[src/rtl/seq_shift_add_mul.sv]
// Iterative shift-add multiplier, WIDTH-bit signed/unsigned operands, valid/ready in and out.
// Optional early termination when no multiplier bits remain: define MUL_EARLY_TERM_EN.
module seq_shift_add_mul #(
  parameter int WIDTH = 8
) (
  input  logic                 clk,
  input  logic                 rst,
  input  logic                 in_valid,
  output logic                 in_ready,
  input  logic [WIDTH-1:0]     a,
  input  logic [WIDTH-1:0]     b,
  input  logic                 is_signed,
  output logic                 out_valid,
  input  logic                 out_ready,
  output logic [2*WIDTH-1:0]   product,
  output logic                 busy
);

  localparam int CW = $clog2(WIDTH);
  localparam logic [CW-1:0] LAST_CNT = CW'(WIDTH - 1);

  typedef enum logic [1:0] {S_IDLE, S_RUN, S_DONE} state_t;

  state_t               r_state;
  state_t               w_state_next;
  logic [2*WIDTH-1:0]   r_mcand;
  logic [WIDTH-1:0]     r_mult;
  logic [2*WIDTH-1:0]   r_acc;
  logic [CW-1:0]        r_cnt;
  logic                 r_neg;
  logic [2*WIDTH-1:0]   r_product;

  logic                 w_accept;
  logic                 w_last;
  logic [WIDTH-1:0]     w_a_mag;
  logic [WIDTH-1:0]     w_b_mag;
  logic [2*WIDTH-1:0]   w_acc_sum;

  // The most-negative operand negates to itself, which is the correct unsigned magnitude.
  assign w_a_mag   = (is_signed && a[WIDTH-1]) ? (~a + WIDTH'(1)) : a;
  assign w_b_mag   = (is_signed && b[WIDTH-1]) ? (~b + WIDTH'(1)) : b;
  assign w_accept  = in_valid && (r_state == S_IDLE);
  assign w_acc_sum = r_mult[0] ? (r_acc + r_mcand) : r_acc;

`ifdef MUL_EARLY_TERM_EN
  assign w_last = (r_cnt == LAST_CNT) || ((r_mult >> 1) == '0);
`else
  assign w_last = (r_cnt == LAST_CNT);
`endif

  always_ff @(posedge clk) begin
    if (rst) begin
      r_state <= S_IDLE;
    end else begin
      r_state <= w_state_next;
    end
  end

  always_comb begin
    w_state_next = r_state;
    case (r_state)
      S_IDLE: if (w_accept) w_state_next = S_RUN;
      S_RUN:  if (w_last) w_state_next = S_DONE;
      S_DONE: if (out_ready) w_state_next = S_IDLE;
      default: w_state_next = S_IDLE;
    endcase
  end

  always_ff @(posedge clk) begin
    if (rst) begin
      r_mcand   <= '0;
      r_mult    <= '0;
      r_acc     <= '0;
      r_cnt     <= '0;
      r_neg     <= 1'b0;
      r_product <= '0;
    end else begin
      case (r_state)
        S_IDLE: begin
          if (w_accept) begin
            r_mcand <= {{WIDTH{1'b0}}, w_a_mag};
            r_mult  <= w_b_mag;
            r_acc   <= '0;
            r_cnt   <= '0;
            r_neg   <= is_signed && (a[WIDTH-1] ^ b[WIDTH-1]);
          end
        end
        S_RUN: begin
          r_acc   <= w_acc_sum;
          r_mcand <= r_mcand << 1;
          r_mult  <= r_mult >> 1;
          r_cnt   <= r_cnt + CW'(1);
          if (w_last) begin
            r_product <= r_neg ? (~w_acc_sum + (2*WIDTH)'(1)) : w_acc_sum;
          end
        end
        default: ;
      endcase
    end
  end

  assign in_ready  = (r_state == S_IDLE);
  assign out_valid = (r_state == S_DONE);
  assign busy      = (r_state != S_IDLE);
  assign product   = r_product;

endmodule

[config.mk]
export PLATFORM = asap7
export DESIGN_NAME = seq_shift_add_mul
export DESIGN_NICKNAME = d
export VERILOG_FILES = /design/src/rtl/seq_shift_add_mul.sv
export SDC_FILE = /design/constraint.sdc
export NUM_CORES = 1
export LEC_CHECK = 0
export BUFFER_PORTS_ARGS = -buffer_cell BUFx2_ASAP7_75t_R
export CORE_MARGIN = 1.5
export CORE_UTILIZATION = 50
export CORNER = TC
export CTS_CLUSTER_DIAMETER = 8
export DETAILED_ROUTE_END_ITERATION = 10
export GPL_TIMING_DRIVEN = 0
export PLACE_DENSITY = 0.73
export SYNTH_ARGS = -nofsm -noshare
export SYNTH_HDL_FRONTEND = slang
export SYNTH_SLANG_ARGS = --single-unit
export TNS_END_PERCENT = 20
[constraint.sdc]
# times in ps, capacitances in fF
create_clock -name clk -period 430 [get_ports clk]
set_input_delay 64.5 -clock clk [delete_from_list [all_inputs] [get_ports clk]]
set_output_delay 64.5 -clock clk [all_outputs]
set_load 0.5 [all_outputs]
==> impl.org, run 1 <==
** Critical path
- Required @ worst endpoint :: 481 ps
- Standard cell with the maximum stage delay on the critical path :: DFFHQNx1_ASAP7_75t_R
- The largest single stage delay on the critical path is 53 ps.
- The worst setup path is captured at a flip-flop.
- Arrival time at the worst endpoint :: 544 ps
- Worst Path Max Fanout :: 6
- The worst setup path is launched from a flip-flop.
- Critical path cell sequence :: BUFx3, NOR2x2, FAx1, MAJx2, OA221x2, OR2x2, XNOR2x2, OR4x1, OA211x2, OA211x2, OA211x2, XOR2x2, OA211x2
- The setup path with the least slack is of type reg -> reg.
- Cell type with the highest occurrence count on the critical path :: OA211x2_ASAP7_75t_R

** Synthesis
- Yosys attributes the largest share of cell area to DFFHQNx1_ASAP7_75t_R 26%, XNOR2x2_ASAP7_75t_R 8.1%, OA211x2_ASAP7_75t_R 5.5%.
- In this run, synthesis produced a sequential element count of 62.
- Share of flip-flops with an asynchronous set or reset after synthesis :: 0
- Synthesis produced 555 cells.
- For this run, the number of Yosys warnings is 1.
- Synthesis produced a netlist with a net count of 577.
- Of all cell types, the one taking the most synthesized area is DFFHQNx1_ASAP7_75t_R.
- Of the post-synthesis cell area, the dominant cell type holds 0.260.
- Commonest register cell after synthesis :: DFFHQNx1_ASAP7_75t_R
- Post-synthesis area per instance :: 0.125 um^2
- In this run the cell area of the synthesized design comes to 69.5 um^2.
- Share of synthesized area occupied by flip-flops and latches :: 0.260
- After synthesis, the netlist uses 38 different library cells.

** STA
- After layout, the minimum clock period comes to 493 ps.
- Top achievable clock speed :: 2.03 GHz
- Of the available clock period, the critical path in the final layout requires 1.15.
- Setup violations, final :: 9
- The worst pin sits at a relative slew slack of 0.680.
- Worst setup margin :: -63.5 ps
- The clock arrives with 3.72 ps of skew.
- The number of max-slew violations in the final report came to 0.
- Adding up every negative setup slack in the final design gives -351 ps.
- The final hold violation count came to 0.
- At the pin with the least slew margin, the transition time is 102 ps.
- Setup repair after global routing could not meet its margin everywhere.

** Die
- Effective utilization at floorplan :: 0.508
- Number of rows in the core area :: 43
- In this run the vertical extent of the chip is 14.8 um.
- Die extent in x :: 14.8 um
- The floorplan step defined a die boundary enclosing 219 um^2.
- Floorplan core area :: 137 um^2
- During I/O placement, the number of pins put on the boundary was 40.

** CTS
- Post-CTS Hold Fix Bufs :: 0
- The number of clock buffers added by TritonCTS is 9.
- Clock slew at reported path FFs :: 21 ps
- The cell sitting at the root of the clock tree is a BUFx4_ASAP7_75t_R.
- CTS saw 62 sinks.
- In this run the deepest clock path goes through 2 buffers.
- TritonCTS built the clock tree.
- H-tree lvl count :: 3
- Clock latency on the worst-skew pair, taken at its later pin, is 63 ps.

** Routing
- The final route contains 5,194 vias.
- The first TritonRoute pass finished after 4 iterations.
- Routed Antenna Nets :: 0
- Using the TritonRoute via totals, the vias-per-cell ratio works out to 7.36.
- Dividing the detail-routed wire length by the instance count gives 2.04 um.
- The routed design has 1440 um of wire.
- For this run, design rule violations remaining after detail routing come to 0.
- For this block, the initial DRC count from the detailed router was 166.

** Final layout
- Total area of multi-input combinational cells :: 45.9 um^2
- Of the cells placed in the final design, the portion with a size suffix greater than 1 is 0.484.
- Summing all flip-flop and latch instances after layout gives 18.1 um^2.
- Fillers :: 753
- Ant. Diodes :: 0
- The net count of the finished layout is 640.
- Util after Layout :: 0.566
- Post-layout instance area :: 77.4 um^2
- Area growth from synthesis to final layout :: 11.4%
- Most frequent cells in the layout :: 75 x BUFx2_ASAP7_75t_R, 59 x DFFHQNx1_ASAP7_75t_R, 48 x INVx1_ASAP7_75t_R
- The library cell used most frequently in the layout, excluding fill and tap cells, is BUFx2_ASAP7_75t_R.

** GRT
- The via count of the first global-routing pass was 4,627.
- Entering global routing, the biggest net connects 11 pins.
- Global-route wire length before repair :: 2260 um
- Summed over all layers, the global routing overflow is 0.
- Across every metal layer, demand over resource in global routing totals 0.0820.

** Pwr
- The worst-case IR drop observed on VDD is 1600 uV.
- Total power divided by cell area :: 4790 nW/um^2
- Leakage :: 77.3 nW
- Power comes to 0.370 mW.

** Outcome
- The final reports fail on negative setup slack.
- Result of the run :: complete, but fails checks

** Placement
- Total of buffers placed on input and output ports :: 39
- Cell area reported after detailed placement :: 74.8 um^2
- Routability congestion estimate :: 0.548
- Dpl ws :: -82.5 ps
- Total half-perimeter wirelength after legalization and detailed placement :: 1080 um

** Job
- Max-capacitance violation count :: 0

** Worst hold path
- Type of the most critical hold path :: in -> reg
==> through the flow <==
stage | std cells | hold slack [ps]
after global placement | 680 | 66.9
after floorplan | 555 | 64.3
final | 706 | 25.9
after global routing | 706 | 23.8
after CTS | 700 | 24.6
after detailed placement | 680 | 66.9
==> registers in the layout, summed over array words and instances (netlist names) <==
signal,count
r_cnt,3
r_neg,1
r_mult,8
r_state,2
product,16
r_mcand,16
r_acc,16
==> metal layers <==
metal	vias to the layer above	wire (um)	GRT usage
M7	-	0	0
M6	0	0	0
M5	0	24	0.0223
M4	27	155	0.0237
M3	282	692	0.160
M2	2820	570	0.192
M1	2065	-	-
==> report_power, final <==
part / total, mW / leakage [nW] / internal [mW] / switching, mW
clock: 0.111 / 1.56 / 0.0511 / 0.0597
sequential: 0.181 / 13.8 / 0.177 / 0.00449
combinational: 0.0784 / 61.9 / 0.0375 / 0.0408
total: 0.370 / 77.3 / 0.265 / 0.105
==> final cells by class <==
class / count / area share
flip-flops and latches: 62 / 0.234
repair buffers: 53 / 0.0526
inverters: 48 / 0.0271
plain buffers: 42 / 0.0437
clock inverters: 1 / 0.000942
clock buffers: 12 / 0.0164
well taps: 86 / 0.0324
multi-input cells: 402 / 0.593
==> cell families after synthesis <==
| group | count (synthesis) | share of synthesized area |
|---|---|---|
| XOR/XNOR | 53 | 0.123 |
| flip-flops | 62 | 0.260 |
| AND/OR/NAND/NOR | 186 | 0.244 |
| adder cells (fa/ha/maj) | 8 | 0.0162 |
| buffers and inverters | 91 | 0.0810 |
| AO/OA/AOI/OAI | 155 | 0.276 |
==> final timing paths <==
| kind | to | from | depth (start not counted) | slack [ps] |
|---|---|---|---|---|
| worst max-delay path | product[12] | r_acc[0] | 13 | -63 |
| worst min-delay path | r_state[1] | out_ready | 3 | 26 |
| worst max register to register | product[12] | r_acc[0] | 13 | -63 |
| worst min register to register | product[14] | product[14] | 2 | 67 |
==> what timing repair did <==
item,4_1_cts,5_1_grt
pin swaps,8,14
setup buffers,8,6
endpoints found under the setup margin,8,12
gates resized for setup,6,0
==> critical path: cells and delay by family (launching register included) <==
family | cells | cell delay [ps]
flops | 1 | 53
compound gates | 5 | 192
fa+ha+maj | 2 | 69
simple gates | 3 | 75
xor+xnor | 2 | 61
buf+inv | 1 | 28
==> Yosys cell counts, types with 5 or more instances <==
master                number
AND2x2_ASAP7_75t_R        41
AND3x1_ASAP7_75t_R        19
AND4x1_ASAP7_75t_R         7
AO21x1_ASAP7_75t_R        17
AO221x1_ASAP7_75t_R       12
AO32x1_ASAP7_75t_R        10
AOI21x1_ASAP7_75t_R        8
BUFx2_ASAP7_75t_R         36
BUFx6f_ASAP7_75t_R         5
DFFHQNx1_ASAP7_75t_R      62
INVx1_ASAP7_75t_R         48
MAJx2_ASAP7_75t_R          7
NAND2x1_ASAP7_75t_R       29
NOR2x1_ASAP7_75t_R        31
OA211x2_ASAP7_75t_R       33
OA21x2_ASAP7_75t_R        24
OA22x2_ASAP7_75t_R         5
OAI21x1_ASAP7_75t_R       15
OAI22x1_ASAP7_75t_R       18
OR2x2_ASAP7_75t_R         19
OR3x1_ASAP7_75t_R         23
OR4x1_ASAP7_75t_R         10
XNOR2x2_ASAP7_75t_R       35
XOR2x2_ASAP7_75t_R        15
Note: power is estimated with default switching activity, not from simulation.
==> run 2, diff against run 1 <==
CORE_ASPECT_RATIO = 0.75   (was unset)
SKIP_CTS_REPAIR_TIMING = 1   (was unset)
==> impl.org, run 2 (synthesis gave the netlist of run 1 again) <==
** Outcome
- Result of the run :: complete, but fails checks (unchanged)
- Failing checks :: negative setup slack (unchanged)

** STA
- Number of slew-limit violations in the final report :: 0 (unchanged)
- Setup violations, final :: 7 (was 9)
- The clock skew is 4.49 ps (was 3.72 ps).
- Worst setup margin :: -60.2 ps (was -63.5 ps)
- The headroom to the max-slew limit is 0.707 (was 0.680).
- The final hold violation count is 0 (unchanged).
- The measured slew at the worst slew-check pin was 93.9 ps (was 102 ps).
- The final critical-path required period came to 490 ps (was 493 ps).
- Unrepaired setup endpoints after global routing :: yes (unchanged)
- Final critical-path share of the clock period :: 1.14 (was 1.15)
- The highest attainable clock frequency was 2.04 GHz (was 2.03 GHz).
- Hold Slack :: 25.1 ps (was 25.9 ps)

** CTS
- Clock tree from TritonCTS :: built (unchanged)
- The number of clock sinks seen by CTS came to 62 (unchanged).
- The TritonCTS buffer count came to 9 (unchanged).
- The maximum number of buffers from clock root to sink is 2 (unchanged).
- H-tree lvl count :: 3 (unchanged)
- Buffer type at the clock tree root :: BUFx4_ASAP7_75t_R (unchanged)
- Clock slew at reported path FFs :: 24 ps (was 21 ps)
- The worst-skew pair later-pin latency was 64 ps (was 63 ps).

** Die
- The full die area is 219 um^2 (about the same).
- The die height is 13.2 um (was 14.8 um).
- The floorplan row count came to 37 (was 43).
- Floorplan core area :: 135 um^2 (was 137 um^2)
- Die extent in x :: 16.6 um (was 14.8 um)
- Boundary Pins :: 40 (unchanged)
- Effective utilization at floorplan :: 0.513 (was 0.508)

** Critical path
- The kind of end point of the critical path is a flip-flop (unchanged).
- Critical path launch point type :: flip-flop (unchanged)
- The logic depth of the worst register-to-register path came to 13 (unchanged).
- The largest driver fanout on the critical path came to 7 (was 6).
- CP Launch Point :: r_acc[0] (unchanged)
- The arrival time reported for the critical path endpoint is 542 ps (was 544 ps).
- The reg-to-reg critical path startpoint was r_acc[0] (unchanged).
- The required arrival time at the worst endpoint was 482 ps (was 481 ps).
- Critical path start-end classification :: reg -> reg (unchanged)

** Worst hold path
- The type of the tightest min-delay check was in -> reg (unchanged).
- Min-Delay Path Depth :: 3 (unchanged)
- Worst Min Path Start :: out_ready (unchanged)

** Routing
- Number of detailed-routing iterations run before antenna repair :: 4 (unchanged)
- The average via count per standard cell came to 7.61 (was 7.36).
- Overall routed net length :: 1500 um (was 1440 um)
- The detailed router's first-iteration violation count is 111 (was 166).
- The remaining routing DRC violations was 0 (unchanged).
- Number of vias in the routed layout :: 5,327 (was 5,194)
- Routed Antenna Nets :: 0 (unchanged)
- Routed length per placed instance :: 2.15 um (was 2.04 um)

** Pwr
- Leakage :: 79.5 nW (was 77.3 nW)
- Peak ir drop on the vdd network :: 2590 uV (was 1600 uV)
- Gate power share :: 0.182 (was 0.212)
- Total power divided by cell area :: 5510 nW/um^2 (was 4790 nW/um^2)
- The switching power came to 0.119 mW (was 0.105 mW).
- The overall power consumption is 0.431 mW (was 0.370 mW).
- The power share of the clock group came to 0.397 (was 0.299).
- The internal power of the cells is 0.312 mW (was 0.265 mW).
- The part of the total power dissipated in sequential elements came to 0.420 (was 0.489).
- The switching share of total power came to 0.276 (was 0.284).

** Final layout
- Area growth from synthesis to final layout :: 12.7% (was 11.4%)
- The most common cell after layout, fill and taps aside is BUFx2_ASAP7_75t_R (unchanged).
- Most frequent cells in the layout: 75 x BUFx2_ASAP7_75t_R, 60 x DFFHQNx1_ASAP7_75t_R, 47 x INVx1_ASAP7_75t_R (was 75 x BUFx2_ASAP7_75t_R, 59 x DFFHQNx1_ASAP7_75t_R, 48 x INVx1_ASAP7_75t_R).
- The share of final-layout standard cells stronger than drive strength 1 was 0.487 (was 0.484).
- Number of nets in the layout :: 643 (was 640)
- Ant. Diodes :: 0 (unchanged)

** Placement
- Dpl ws :: -84.5 ps (was -82.5 ps)
- Total of buffers placed on input and output ports :: 39 (unchanged)
- Routability congestion estimate :: 0.573 (was 0.548)
- Total half-perimeter wirelength after legalization and detailed placement :: 1150 um (was 1080 um)

** GRT
- The via count of the first global-routing pass came to 4,704 (was 4,627).
- Global router's overall resource usage :: 0.0814 (was 0.0820)
- Global-route wire length before repair :: 2340 um (was 2260 um)
- The pin count of the biggest net entering global routing was 13 (was 11).
- The aggregate global routing overflow was 0 (unchanged).

** Job
- Max-capacitance violation count :: 0 (unchanged)
run 2: area by class of cell:
type                    count  area, um^2
inverters                  48        2.11
clock buffers              12        2.00
fillers                   687        57.1
flip-flops and latches     62        18.1
clock inverters             4       0.365
well taps                  74        2.16
plain buffers              41        3.30
repair buffers             57        4.42
multi-input cells         402        45.8
run 2: power groups by stage:
| stage | Clock [mW] | Combinational, mW | Sequential [mW] |
|---|---|---|---|
| 3_3_place_gp | 0 | 0.0764 | 0.188 |
| 3_5_place_dp | 0 | 0.0767 | 0.188 |
| 2_1_floorplan | 0 | 0.0631 | 0.187 |
| 5_1_grt | 0.178 | 0.0819 | 0.181 |
| 6_report | 0.171 | 0.0786 | 0.181 |
| 4_1_cts | 0.172 | 0.0771 | 0.181 |
run 2: path summary, 6_finish.rpt:
kind / end / slack (ps)
worst max-delay path: product[12] / -60
worst min-delay path: r_state[1] / 25
worst min register to register: product[14] / 67
worst max register to register: product[12] / -60
run 2: per-layer routing:
layer	wire length, um	GRT usage	up-vias
M7	0	0	-
M6	0	0	0
M5	38	0.0206	0
M4	166	0.0265	41
M3	656	0.145	357
M2	641	0.206	2856
M1	-	-	2073
run 2: worst max-delay path, stage by stage, from the launching register on:
cell and delay [ps]:
DFFHQNx1_ASAP7_75t_R 55, BUFx6f_ASAP7_75t_R 24, NOR2x2_ASAP7_75t_R 12, FAx1_ASAP7_75t_R 26
MAJx2_ASAP7_75t_R 42, OA221x2_ASAP7_75t_R 38, OR2x2_ASAP7_75t_R 25, XNOR2x2_ASAP7_75t_R 30
OR4x1_ASAP7_75t_R 35, OA211x2_ASAP7_75t_R 41, OA211x2_ASAP7_75t_R 46, OA211x2_ASAP7_75t_R 43
XOR2x2_ASAP7_75t_R 33, OA211x2_ASAP7_75t_R 25
run 2: through the flow:
stage / cells / cell area [um^2] / util / setup TNS [ps]
floorplan: 555 / 69.5 / - / -279
global placement: 668 / 74.5 / 0.550 / -391
detailed placement: 668 / 74.5 / 0.550 / -408
CTS: 684 / 76.8 / 0.567 / -419
global route: 700 / 78.3 / 0.578 / -385
finish: 700 / 78.3 / 0.578 / -314
